`config.mk`:
```
export PLATFORM = ihp-sg13g2
export DESIGN_NAME = tick_period_meter
export DESIGN_NICKNAME = d
export VERILOG_FILES = /design/src/rtl/generator_pkg.sv /design/src/rtl/tick_lock_tracker.sv /design/src/rtl/tick_period_meter.sv
export SDC_FILE = /design/constraint.sdc
export NUM_CORES = 1
export LEC_CHECK = 0
export BUFFER_PORTS_ARGS = -buffer_cell sg13g2_buf_2
export CORE_MARGIN = 24
export CORE_UTILIZATION = 45
export CTS_CLUSTER_SIZE = 6
export DETAILED_ROUTE_END_ITERATION = 16
export PLACE_DENSITY = 0.72
export SLEW_MARGIN = 25
export SYNTH_ARGS = -nofsm -noshare
export SYNTH_HDL_FRONTEND = slang
export SYNTH_SLANG_ARGS = --single-unit
```
`constraint.sdc`:
```
create_clock -name clk -period 2.1 [get_ports clk]
set_clock_uncertainty 0.15 [all_clocks]
set_input_delay 0.42 -clock clk [delete_from_list [all_inputs] [get_ports clk]]
set_output_delay 0.42 -clock clk [all_outputs]
set_load 0.1 [all_outputs]
```
`src/rtl/generator_pkg.sv`:
```
// Shared types and default sizing for the tick generator / period meter pair.
package generator_pkg;

    localparam int unsigned CNT_W_DEF      = 16;
    localparam int unsigned LOCK_COUNT_DEF = 4;

    typedef enum logic {
        IDLE = 1'b0,
        MEAS = 1'b1
    } meas_state_e;

endpackage : generator_pkg

```
`src/rtl/tick_lock_tracker.sv`:
```
// Tracks consecutive identical tick periods and raises locked once LOCK_COUNT
// equal measurements in a row have been seen. Inputs are next-cycle values.
module tick_lock_tracker #(
    parameter int unsigned CNT_W      = 16,
    parameter int unsigned LOCK_COUNT = 4
) (
    input  logic             clk,
    input  logic             rst,
    input  logic [CNT_W-1:0] period,
    input  logic             period_vld,
    input  logic             timeout,
    output logic             locked
);

    localparam int unsigned MATCH_W = (LOCK_COUNT > 2) ? $clog2(LOCK_COUNT) : 1;
    localparam logic [MATCH_W-1:0] MATCH_TGT = MATCH_W'(LOCK_COUNT - 1);

    logic [CNT_W-1:0]   prev, prev_nxt;
    logic               have_prev, have_prev_nxt;
    logic [MATCH_W-1:0] match, match_nxt;
    logic [MATCH_W-1:0] match_inc;
    logic               locked_nxt;

    // Match count saturates at the lock target so locked persists while stable.
    always_comb begin
        prev_nxt      = prev;
        have_prev_nxt = have_prev;
        match_nxt     = match;
        locked_nxt    = locked;
        match_inc     = (match == MATCH_TGT) ? match : MATCH_W'(match + MATCH_W'(1));

        if (timeout) begin
            have_prev_nxt = 1'b0;
            match_nxt     = '0;
            locked_nxt    = 1'b0;
        end else if (period_vld) begin
            prev_nxt      = period;
            have_prev_nxt = 1'b1;
            if (have_prev && (period == prev)) begin
                match_nxt = match_inc;
                if (match_inc == MATCH_TGT) begin
                    locked_nxt = 1'b1;
                end
            end else begin
                match_nxt  = '0;
                locked_nxt = 1'b0;
            end
        end
    end

    always_ff @(posedge clk) begin
        if (rst) begin
            prev      <= '0;
            have_prev <= 1'b0;
            match     <= '0;
            locked    <= 1'b0;
        end else begin
            prev      <= prev_nxt;
            have_prev <= have_prev_nxt;
            match     <= match_nxt;
            locked    <= locked_nxt;
        end
    end

endmodule : tick_lock_tracker

```
`src/rtl/tick_period_meter.sv`:
```
// Measures the cycle distance between consecutive tick pulses, with timeout.
// Define TICK_PERIOD_LOCK_EN to include the period lock tracker.
module tick_period_meter
    import generator_pkg::*;
#(
    parameter int unsigned CNT_W      = CNT_W_DEF,
    parameter int unsigned LOCK_COUNT = LOCK_COUNT_DEF
) (
    input  logic             clk,
    input  logic             rst,
    input  logic             tick,
    output logic [CNT_W-1:0] period,
    output logic             period_vld,
    output logic             locked,
    output logic             timeout
);

    localparam logic [CNT_W-1:0] CNT_MAX = {CNT_W{1'b1}};
    localparam logic [CNT_W-1:0] CNT_ONE = CNT_W'(1);

    if (LOCK_COUNT < 2) begin : g_lock_count_chk
        $error("tick_period_meter: LOCK_COUNT must be at least 2");
    end

    meas_state_e      state, state_nxt;
    logic [CNT_W-1:0] cnt, cnt_nxt;
    logic [CNT_W-1:0] period_nxt;
    logic             period_vld_nxt;
    logic             timeout_nxt;

    // Next-state and registered-output computation.
    always_comb begin
        state_nxt      = state;
        cnt_nxt        = cnt;
        period_nxt     = period;
        period_vld_nxt = 1'b0;
        timeout_nxt    = timeout;

        case (state)
            IDLE: begin
                if (tick) begin
                    cnt_nxt     = CNT_ONE;
                    timeout_nxt = 1'b0;
                    state_nxt   = MEAS;
                end
            end
            MEAS: begin
                if (tick) begin
                    period_nxt     = cnt;
                    period_vld_nxt = 1'b1;
                    cnt_nxt        = CNT_ONE;
                end else if (cnt == CNT_MAX) begin
                    // Saturated: reference lost, never wrap.
                    timeout_nxt = 1'b1;
                    cnt_nxt     = '0;
                    state_nxt   = IDLE;
                end else begin
                    cnt_nxt = CNT_W'(cnt + CNT_ONE);
                end
            end
            default: begin
                state_nxt = IDLE;
                cnt_nxt   = '0;
            end
        endcase
    end

    always_ff @(posedge clk) begin
        if (rst) begin
            state      <= IDLE;
            cnt        <= '0;
            period     <= '0;
            period_vld <= 1'b0;
            timeout    <= 1'b0;
        end else begin
            state      <= state_nxt;
            cnt        <= cnt_nxt;
            period     <= period_nxt;
            period_vld <= period_vld_nxt;
            timeout    <= timeout_nxt;
        end
    end

`ifdef TICK_PERIOD_LOCK_EN
    // Fed with next-cycle values so locked moves together with period_vld.
    tick_lock_tracker #(
        .CNT_W      (CNT_W),
        .LOCK_COUNT (LOCK_COUNT)
    ) u_lock (
        .clk        (clk),
        .rst        (rst),
        .period     (period_nxt),
        .period_vld (period_vld_nxt),
        .timeout    (timeout_nxt && !timeout),
        .locked     (locked)
    );
`else
    assign locked = 1'b0;
`endif

endmodule : tick_period_meter

```
==> results of run 1 <==
registers in the layout (all words and copies together), names as in the netlist:
signal and flops:
timeout 1, period_vld 1, period 16, cnt 16, state 1
how the worst min path moves through the flow:
stage	end	cells past startpoint
floorplan	period[15]	2
global placement	period[1]	2
detailed placement	period[13]	2
CTS	period[13]	2
global route	period[14]	2
finish	period[13]	2
per-layer routing:
| layer | global-route usage, % | wire (um) | share of wire [%] | vias up |
|---|---|---|---|---|
| Metal4 | 0 | 80 | 1.6 | 0 |
| Metal3 | 7.00 | 2210 | 46 | 12 |
| Metal5 | 0 | 0 | 0 | - |
| Metal1 | - | - | - | 742 |
| Metal2 | 9.85 | 2560 | 53 | 563 |
tightest hold or removal path, stage by stage, from the launching register on:
cell,delay [ps]
dfrbpq_1,180
nand2_1,30
a21oi_1,50
stage by stage:
stage	utilization [%]	total power [mW]	std cells
after global placement	53.9	0.964	237
after CTS	56.3	1.28	251
after floorplan	-	0.953	215
after detailed placement	53.9	0.964	237
final	56.3	1.27	251
after global routing	56.3	1.32	251
logic make-up after synthesis:
| logic type | synth area share [%] |
|---|---|
| XOR/XNOR | 1.86 |
| other | 0.465 |
| flip-flops | 54.9 |
| multiplexers | 5.81 |
| AO/OA/AOI/OAI | 7.27 |
| AND/OR/NAND/NOR | 26.1 |
| buffers and inverters | 3.55 |
cells in the final DEF (no fill, tap or decap), types with 2 or more instances in the layout:
cell      instances
nor4_1            2
nand3_1           5
o21ai_1           2
buf_4             9
buf_1            12
inv_1            10
nor2_1           17
nand2_1          37
nor4_2            5
buf_2            20
mux2_1           10
nand4_1           6
nor3_1            5
and2_1           10
xor2_1            3
tiehi            35
dfrbpq_1         35
a21oi_1          20
power breakdown:
part / internal, mW / switching [mW]
sequential: 0.906 / 0.00425
combinational: 0.00934 / 0.0347
clock: 0.164 / 0.151
total: 1.08 / 0.190
layout make-up:
class                   instances  area, um^2  area share [%]
flip-flops and latches         35        1710            46.2
multi-input cells             129        1280            34.5
repair buffers                 32         269            7.24
tie cells                      36         261            7.04
clock buffers                   9         131            3.52
clock inverters                 5        27.2           0.733
inverters                       5        27.2           0.733
==> results by group, run 1 <==
Synthesis
  • Area leader, netlist: dfrbpq_1
  • Prevailing post-synth register cell: dfrbpq_1
  • Synth Warn #: 1
  • Distinct cells, synth: 26
  • Seq/Total Area, Yosys: 54.9%
  • Post-Syn Area: 3120 um^2
  • Share of Yosys cell area claimed by the top area cell type: 54.9%
  • Syn Inst Count: 181
  • Synthesized area per cell: 17.2 um^2
  • Most frequent cell after synthesis: nand2_1
  • Synth cell count leaders: nand2_1, dfrbpq_1, a21oi_1
  • Flops & latches, synth: 35
  • Largest cells by area after synthesis: dfrbpq_1, nand2_1, a21oi_1, mux2_1, nor2_1

Worst hold path
  • Hold crit path type: flop to flop
  • HP Start: period[13]

Timing
  • Post-Route Setup TNS: 0 ps
  • Final setup viols: 0
  • Fin Hold WS: 147 ps
  • Slew @ Worst Pin: 497 ps
  • Fin. Hold Viols: 0
  • F_max: 0.649 GHz
  • Max-fanout violation count: 0
  • Relative slew margins: 80.2%
  • Post-route minimum period: 1540 ps
  • Tcrit/Tclk final: 73.4%
  • Final WS setup: 558 ps
  • Pins over their slew limit: 0
  • Unrepaired setup endpoints after global routing: false

Die
  • Die W: 131 um
  • DIE AREA: 17200 um^2
  • Standard-cell rows: 21
  • I/O pins: 22
  • Initial Util: 47.3%
  • Placeable Area: 6590 um^2
  • Tapcell Cnt: 0
  • Die Ht: 131 um

GRT
  • Total gr overflow: 0
  • Largest net degree at the start of global routing: 9
  • GRT Total Usage: 4.14%
  • First-pass GRT wire length: 8.06 mm
  • Initial antenna violation count: 0
  • Vias in the first global route: 1391

Power and ir drop
  • Max VDD drop: 0.00194 V
  • Total power density per cell area: 342 nW/um^2
  • Pleak: 190 nW

Clocking
  • Setup bufs post-CTS: 0
  • Post-CTS sizing: 0
  • Clock H-tree levels: 3
  • TritonCTS Sinks: 35
  • CTS Buffer Depth: 2
  • CTS tree: done
  • Inserted Clock Buffers: 9
  • Clk root buf: buf_4
  • Reg clk slew, reported paths: 40 ps
  • Worst-skew pair later-pin latency: 220 ps
  • Post-CTS Hold Fix Bufs: 0

Worst setup path
  • CP delay by family, top: simple AND/OR/NAND/NOR gates
  • Setup crit start: cnt[4]
  • Worst R2R End: cnt[11]
  • Crit Path Category: flop to flop
  • CP Data Required Time: 2050 ps
  • Cell depth of the worst setup path: 4
  • Worst setup EP type: flop
  • Buf+Inv Stages, Crit Path: 1
  • Startpoint types: flop
  • Reg2reg start: cnt[4]
  • Worst EP arrival: 1490 ps
  • R2R setup slack: 560 ps
  • Maximum net fanout on the critical path: 8
  • Largest stage delay, worst path: 460 ps
  • Cells along the critical path: nand4_1, buf_1, nor4_2, mux2_1
  • Critical-path top delay cell: nand4_1
  • Worst Setup EP: cnt[11]
  • FF-to-FF path depth: 4

Routing
  • Final ANT Viol Nets: 0
  • Post-DR wirelength/cell: 19.4 um
  • Initial DRC count: 52
  • DRC: 0
  • DR pass1 iterations: 4
  • Number of vias per cell: 5.25
  • Vias: 1317
  • Drt total wl: 4.86 mm

Cells and area
  • Fraction of layout cells with a size suffix above 1: 13.9%
  • Diode count: 0
  • Final nets: 251
  • Fin area: 3710 um^2
  • Area growth from synthesis to layout: 18.9%
  • Fill count: 378

Flow run
  • Max-Cap Viols: 0

Placed design
  • GP Congestion: 0.477
  • Port buffer count: 20
  • Detailed placement HPWL: 3.80 mm
  • Placed inst area: 3550 um^2
  • Setup WS pre-CTS: 598 ps

Run status
  • Status: finished, final reports clean
No activity file was read; power rests on OpenSTA's default activity.
==> inputs of run 2 (changes only) <==
--- a/config.mk
+++ b/config.mk
@@ -5,12 +5,13 @@
 export SDC_FILE = /design/constraint.sdc
 export NUM_CORES = 1
 export LEC_CHECK = 0
+export ABC_AREA = 1
 export BUFFER_PORTS_ARGS = -buffer_cell sg13g2_buf_2
 export CORE_MARGIN = 24
 export CORE_UTILIZATION = 45
 export CTS_CLUSTER_SIZE = 6
 export DETAILED_ROUTE_END_ITERATION = 16
-export PLACE_DENSITY = 0.72
+export PLACE_DENSITY = 0.73
 export SLEW_MARGIN = 25
 export SYNTH_ARGS = -nofsm -noshare
 export SYNTH_HDL_FRONTEND = slang
==> constraint.sdc (replaced) <==
create_clock -name clk -period 1.5 [get_ports clk]
set_clock_uncertainty 0.15 [all_clocks]
set_input_delay 0.3 -clock clk [delete_from_list [all_inputs] [get_ports clk]]
set_output_delay 0.3 -clock clk [all_outputs]
set_load 0.1 [all_outputs]
==> run 2 against run 1 <==
  * Wire length down 4.7%
  * Non-clock buffer count increased by 1
  * Sequential share of layout area rose by 3.4 points
  * Worst hold slack got worse by 60 ps
  * Clock-buffer cell count is the same
  * Combinational power rose to 3.8 times the previous value
  * Largest cell class unchanged
  * Largest power group unchanged
==> results by group, run 2 <==
Run status
  • Status: finished, final reports clean

Worst setup path
  • Cells along the critical path: nand2_2, nor3_2, nand4_1, nor3_2, nand2_2, nand2_2, nor2b_2
  • Crit Path Category: flop to flop
  • Startpoint types: flop
  • Worst EP arrival: 1340 ps (-150 ps)
  • Worst setup EP type: flop
  • Largest stage delay, worst path: 230 ps (-230 ps)
  • Maximum net fanout on the critical path: 4 (-4)
  • CP Data Required Time: 1450 ps (-600 ps)
  • Critical-path top delay cell: nand4_1
  • Cell mode on critical path: nand2_2
  • FF-to-FF path depth: 7 (+3)

Timing
  • Relative slew margins: 91.2% (+11 points)
  • Fin. Hold Viols: 0 (unchanged)
  • Max-fanout violation count: 0 (unchanged)
  • Post-Route Setup TNS: 0 ps (unchanged)
  • Post-route minimum period: 1390 ps (-156 ps)
  • Tcrit/Tclk final: 92.4% (+19 points)
  • F_max: 0.722 GHz (+11%)
  • Unrepaired setup endpoints after global routing: false
  • Pins over their slew limit: 0 (unchanged)
  • Slew @ Worst Pin: 221 ps (-277 ps)
  • Fin Hold WS: 86.8 ps (-60.2 ps)
  • Final setup viols: 0 (unchanged)

Routing
  • Drt total wl: 4.63 mm (-4.7%)
  • Vias: 1210 (-8.1%)
  • Post-DR wirelength/cell: 18.9 um (-2.3%)
  • DRC: 0 (unchanged)
  • Number of vias per cell: 4.94 (-5.9%)
  • Final ANT Viol Nets: 0 (unchanged)
  • DR pass1 iterations: 4 (unchanged)
  • Initial DRC count: 55 (+5.8%)

Cells and area
  • Area growth from synthesis to layout: 23.9%
  • Commonest non-fill, non-tap cell in the layout: tiehi
  • Final nets: 245 (-2.4%)
  • Diode count: 0 (unchanged)
  • Top Registers: cnt: 16 flops, period: 16 flops
  • Most frequent cells in the layout: tiehi, dfrbpq_1, inv_1
  • Fraction of layout cells with a size suffix above 1: 18.4% (+4.4 points)
  • Fill count: 333 (-12%)
  • Util after Layout: 58.3% (+2.0 points)

Power and ir drop
  • Max VDD drop: 0.00596 V (+210%)
  • Total power density per cell area: 555 nW/um^2 (+62%)
  • Pleak: 167 nW (-12%)
  • Total power: 1.92 mW (+52%)

Synthesis
  • Flops & latches, synth: 35 (unchanged)
  • Most frequent cell after synthesis: dfrbpq_1
  • Synth Warn #: 1 (unchanged)
  • Synthesized area per cell: 16.7 um^2 (-3.3%)
  • Post-Syn Area: 2800 um^2 (-10%)
  • Share of Yosys cell area claimed by the top area cell type: 61.2% (+6.3 points)
  • Syn Inst Count: 168 (-7.2%)
  • Area leader, netlist: dfrbpq_1
  • Prevailing post-synth register cell: dfrbpq_1
  • Seq/Total Area, Yosys: 61.2% (+6.3 points)
  • Distinct cells, synth: 20 (-23%)
  • Largest cells by area after synthesis: dfrbpq_1, a21oi_1, o21ai_1, inv_1, nor2_1
  • Synth cell count leaders: dfrbpq_1, inv_1, a21oi_1

Flow run
  • Max-Cap Viols: 0 (unchanged)

Clocking
  • Clock H-tree levels: 3 (unchanged)
  • CTS tree: done
  • Reg clk slew, reported paths: 40 ps (about the same)
  • CTS Buffer Depth: 2 (unchanged)
  • TritonCTS Sinks: 35 (unchanged)
  • Inserted Clock Buffers: 9 (unchanged)
  • Post-CTS Hold Fix Bufs: 0 (unchanged)
  • Clk root buf: buf_4
  • Worst-skew pair later-pin latency: 230 ps (about the same)

Placed design
  • GP Congestion: 0.481 (+0.86%)
  • Port buffer count: 20 (unchanged)
  • Detailed placement HPWL: 3.61 mm (-5.0%)

Die
  • DIE AREA: 16100 um^2 (-6.6%)
  • Tapcell Cnt: 0 (unchanged)
  • I/O pins: 22 (unchanged)
  • Die Ht: 127 um (-3.4%)
  • Standard-cell rows: 20 (-4.8%)
  • Die W: 127 um (-3.4%)
  • Initial Util: 47.0% (-0.30 points)
  • Placeable Area: 5950 um^2 (-9.7%)

GRT
  • GRT Total Usage: 4.24% (+0.10 points)
  • Largest net degree at the start of global routing: 9 (unchanged)
  • Total gr overflow: 0 (unchanged)
  • Vias in the first global route: 1217 (-13%)
  • Initial antenna violation count: 0 (unchanged)
  • First-pass GRT wire length: 7.32 mm (-9.2%)

Worst hold path
  • Hold-critical path depth: 2 (unchanged)
  • Hold crit path type: input port to flop
[run 2: cell count changes in the layout (fill, tap and decap cells not counted), moves of 4 or more]
| cell | before | now |
|---|---|---|
| and2_1 | 10 | 1 |
| o21ai_1 | 2 | 19 |
| nand4_1 | 6 | 2 |
| mux2_1 | 10 | 0 |
| a21oi_1 | 20 | 24 |
| nor4_2 | 5 | 0 |
| nand2_2 | 0 | 5 |
| inv_1 | 10 | 31 |
| nand3_1 | 5 | 1 |
| nand2_1 | 37 | 13 |
| nor3_1 | 5 | 10 |
[run 2: area by class of cell]
class                      instances  area, um^2  share of cell area [%]
clock inverter                     5        27.2                   0.785
multi-input combinational         99         898                    25.9
tie                               36         261                    7.53
timing repair buffer              33         276                    7.95
clock buffer                       9         131                    3.77
sequential                        35        1720                    49.6
inverter                          28         156                    4.50
[run 2: critical path, delay by kind of cell, from the launching register on]
family        cells  cell delay (ps)
flops             1              210
simple gates      7              920
[run 2: logic make-up (layout without fill, tap and decap cells)]
kind of cell / after synthesis / count (layout) / synth area share, %
other: 2 / 36 / 0.518
buffers and inverters: 32 / 75 / 6.55
AND/OR/NAND/NOR: 55 / 55 / 17.2
flip-flops: 35 / 35 / 61.2
AO/OA/AOI/OAI: 44 / 44 / 14.5
[run 2: per-stage QoR]
stage	instance area [um^2]	worst slack, ps	instances
floorplan	3050	277	202
global placement	3260	173	227
detailed placement	3260	124	227
CTS	3420	99.1	241
global route	3470	10.2	245
finish	3470	115	245
[run 2: timing repair]
item | in CTS | in global routing
setup endpoints to repair | 0 | 4
setup buffers | 0 | 4
resized for setup | 0 | 6
[run 2: final timing paths]
check,start,end,slack [ps]
worst max-delay path,cnt[1],cnt[15],110
worst min-delay path,rst,period_vld,90
worst max register to register,cnt[1],cnt[15],110
worst min register to register,timeout,timeout,140
[run 2: power breakdown]
part	internal [mW]	switching, mW
sequential	1.30	0.0103
combinational	0.0291	0.138
clock	0.229	0.222
[run 2: metal layers]
| metal | vias to the layer above | share of wire (%) | wire (um) | global-route usage (%) |
|---|---|---|---|---|
| Metal1 | 690 | - | - | - |
| Metal2 | 517 | 58 | 2670 | 11.5 |
| Metal5 | - | 0 | 0 | 0 |
| Metal4 | 0 | 0.89 | 41 | 0 |
| Metal3 | 3 | 41 | 1920 | 6.11 |
==> inputs of run 3 (changes only) <==
==> constraint.sdc (replaced) <==
create_clock -name clk -period 1.68 [get_ports clk]
set_clock_uncertainty 0.15 [all_clocks]
set_input_delay 0.336 -clock clk [delete_from_list [all_inputs] [get_ports clk]]
set_output_delay 0.336 -clock clk [all_outputs]
set_load 0.1 [all_outputs]
==> run 3 against run 2 <==
  * Clock-buffer cell count did not move
  * Register-to-register slack gained 140 ps
  * Combinational power down 11%
  * Cell count decreased by 1.6%
  * Non-clock buffer count fell by 4
==> results by group, run 3 (synthesized netlist as in run 2, its figures left out) <==
Clocking
  • Post-CTS Hold Fix Bufs: 0 (unchanged)
  • Clk root buf: buf_4
  • Setup bufs post-CTS: 0 (unchanged)
  • TritonCTS Sinks: 35 (unchanged)
  • Worst-skew pair later-pin latency: 220 ps (about the same)
  • Clock H-tree levels: 3 (unchanged)
  • CTS Buffer Depth: 2 (unchanged)
  • CTS tree: done
  • Reg clk slew, reported paths: 40 ps (about the same)
  • Post-CTS sizing: 0 (unchanged)
  • Inserted Clock Buffers: 9 (unchanged)

Routing
  • Post-DR wirelength/cell: 18.7 um (-1.2%)
  • DRC: 0 (unchanged)
  • Metal4 Wirelength: 84 um (+100%)
  • Drt total wl: 4.50 mm (-2.8%)
  • DR pass1 iterations: 4 (unchanged)
  • Vias: 1208 (-0.17%)
  • Routed wl Metal3: 1.94 mm (+1.3%)
  • Number of vias per cell: 5.01 (+1.5%)
  • Metal2 WL: 2.47 mm (-7.5%)
  • Initial DRC count: 54 (-1.8%)
  • Final ANT Viol Nets: 0 (unchanged)

GRT
  • GRT Total Usage: 4.25% (+0.0064 points)
  • First-pass GRT wire length: 7.26 mm (-0.89%)
  • Largest net degree at the start of global routing: 9 (unchanged)
  • Initial antenna violation count: 0 (unchanged)
  • Total gr overflow: 0 (unchanged)
  • Vias in the first global route: 1285 (+5.6%)

Placed design
  • Detailed placement HPWL: 3.61 mm (about the same)
  • Port buffer count: 20 (unchanged)
  • GP Congestion: 0.483 (+0.29%)

Power and ir drop
  • Total power density per cell area: 501 nW/um^2 (-9.6%)
  • Total power: 1.72 mW (-11%)
  • Pleak: 166 nW (-0.51%)
  • Max VDD drop: 0.00501 V (-16%)

Timing
  • Tcrit/Tclk final: 84.9% (-7.5 points)
  • Relative slew margins: 89.8% (-1.4 points)
  • Slew @ Worst Pin: 257 ps (+35.9 ps)
  • Post-route minimum period: 1430 ps (+40.6 ps)
  • F_max: 0.701 GHz (-2.8%)
  • Max-fanout violation count: 0 (unchanged)
  • Post-Route Setup TNS: 0 ps (unchanged)
  • Pins over their slew limit: 0 (unchanged)
  • Unrepaired setup endpoints after global routing: false
  • Fin. Hold Viols: 0 (unchanged)
  • Final setup viols: 0 (unchanged)

Cells and area
  • Top Registers: cnt: 16 flops, period: 16 flops
  • Area growth from synthesis to layout: 22.2%
  • Final nets: 241 (-1.6%)
  • Most frequent cells in the layout: dfrbpq_1, tiehi, inv_1
  • Fill count: 343 (+3.0%)
  • Fraction of layout cells with a size suffix above 1: 16.2% (-2.2 points)
  • Diode count: 0 (unchanged)

Worst setup path
  • Cells along the critical path: inv_1, nor3_1, nand4_1, nor3_2, inv_2, nor2_2, nor2_1, nor2_2
  • Worst EP arrival: 1380 ps (+40 ps)
  • Cell depth of the worst setup path: 8 (+1)
  • Worst Setup EP: cnt[14]
  • Buf+Inv Stages, Crit Path: 2 (+2)
  • CP Data Required Time: 1630 ps (+180 ps)
  • Setup crit start: cnt[4]
  • Largest stage delay, worst path: 260 ps (+30 ps)
  • CP delay by family, top: simple AND/OR/NAND/NOR gates
  • FF-to-FF path depth: 8 (+1)
  • Reg2reg start: cnt[4]
  • Cell mode on critical path: nor2_2
  • Maximum net fanout on the critical path: 4 (unchanged)
  • R2R setup slack: 250 ps (+140 ps)
  • Critical-path top delay cell: nand4_1
  • Worst R2R End: cnt[14]
  • Startpoint types: flop
  • Worst setup EP type: flop
  • Crit Path Category: flop to flop

Worst hold path
  • HP Start: rst
  • Hold crit path type: input port to flop

Die
  • DIE AREA: 16100 um^2 (unchanged)
  • Initial Util: 47.0% (unchanged)
  • Die W: 127 um (unchanged)
  • Die Ht: 127 um (unchanged)
  • Placeable Area: 5950 um^2 (unchanged)
  • I/O pins: 22 (unchanged)
  • Standard-cell rows: 20 (unchanged)
  • Tapcell Cnt: 0 (unchanged)

Flow run
  • Max-Cap Viols: 0 (unchanged)

Run status
  • Status: finished, final reports clean
-- run 3: cell count changes in the layout (fill, tap and decap cells not counted), sizes merged --
cell / change
buf: -4
-- run 3: layer usage --
| layer | track usage, % | share of wire, % |
|---|---|---|
| Metal5 | 0 | 0 |
| Metal4 | 0 | 1.9 |
| Metal3 | 7.03 | 43 |
| Metal2 | 10.3 | 55 |
-- run 3: through the flow --
| step | util, % | hold WS (ps) | std cells | cell area, um^2 | setup slack [ps] |
|---|---|---|---|---|---|
| 3_5_place_dp | 54.8 | 134 | 227 | 3260 | 269 |
| 6_report | 57.5 | 126 | 241 | 3420 | 254 |
| 2_1_floorplan | - | 124 | 202 | 3050 | 450 |
| 3_3_place_gp | 54.8 | 126 | 227 | 3260 | 325 |
| 5_1_grt | 57.5 | 108 | 241 | 3420 | 91.8 |
| 4_1_cts | 57.5 | 118 | 241 | 3420 | 257 |
-- run 3: area by class of cell --
cell class / count / area (um^2) / share of cell area, %
Sequential cell: 35 / 1710 / 50.1
Timing Repair Buffer: 29 / 247 / 7.21
Clock buffer: 9 / 131 / 3.82
Tie cell: 36 / 261 / 7.64
Clock inverter: 5 / 27.2 / 0.795
Multi-Input combinational cell: 99 / 887 / 25.9
Inverter: 28 / 154 / 4.51
-- run 3: power breakdown --
part           total (mW)  switching (mW)  internal, mW
Sequential           1.17         0.00910          1.16
Combinational       0.148           0.122        0.0259
Clock               0.402           0.197         0.205
Total                1.72           0.328          1.39
-- run 3: worst min-delay path by stage --
stage / to / slack, ps / cells past startpoint
after floorplan: cnt[8] / 120 / 2
after global placement: period[14] / 130 / 2
after detailed placement: period[3] / 130 / 2
after CTS: period_vld / 120 / 2
after global routing: period_vld / 110 / 2
final: cnt[0] / 130 / 2
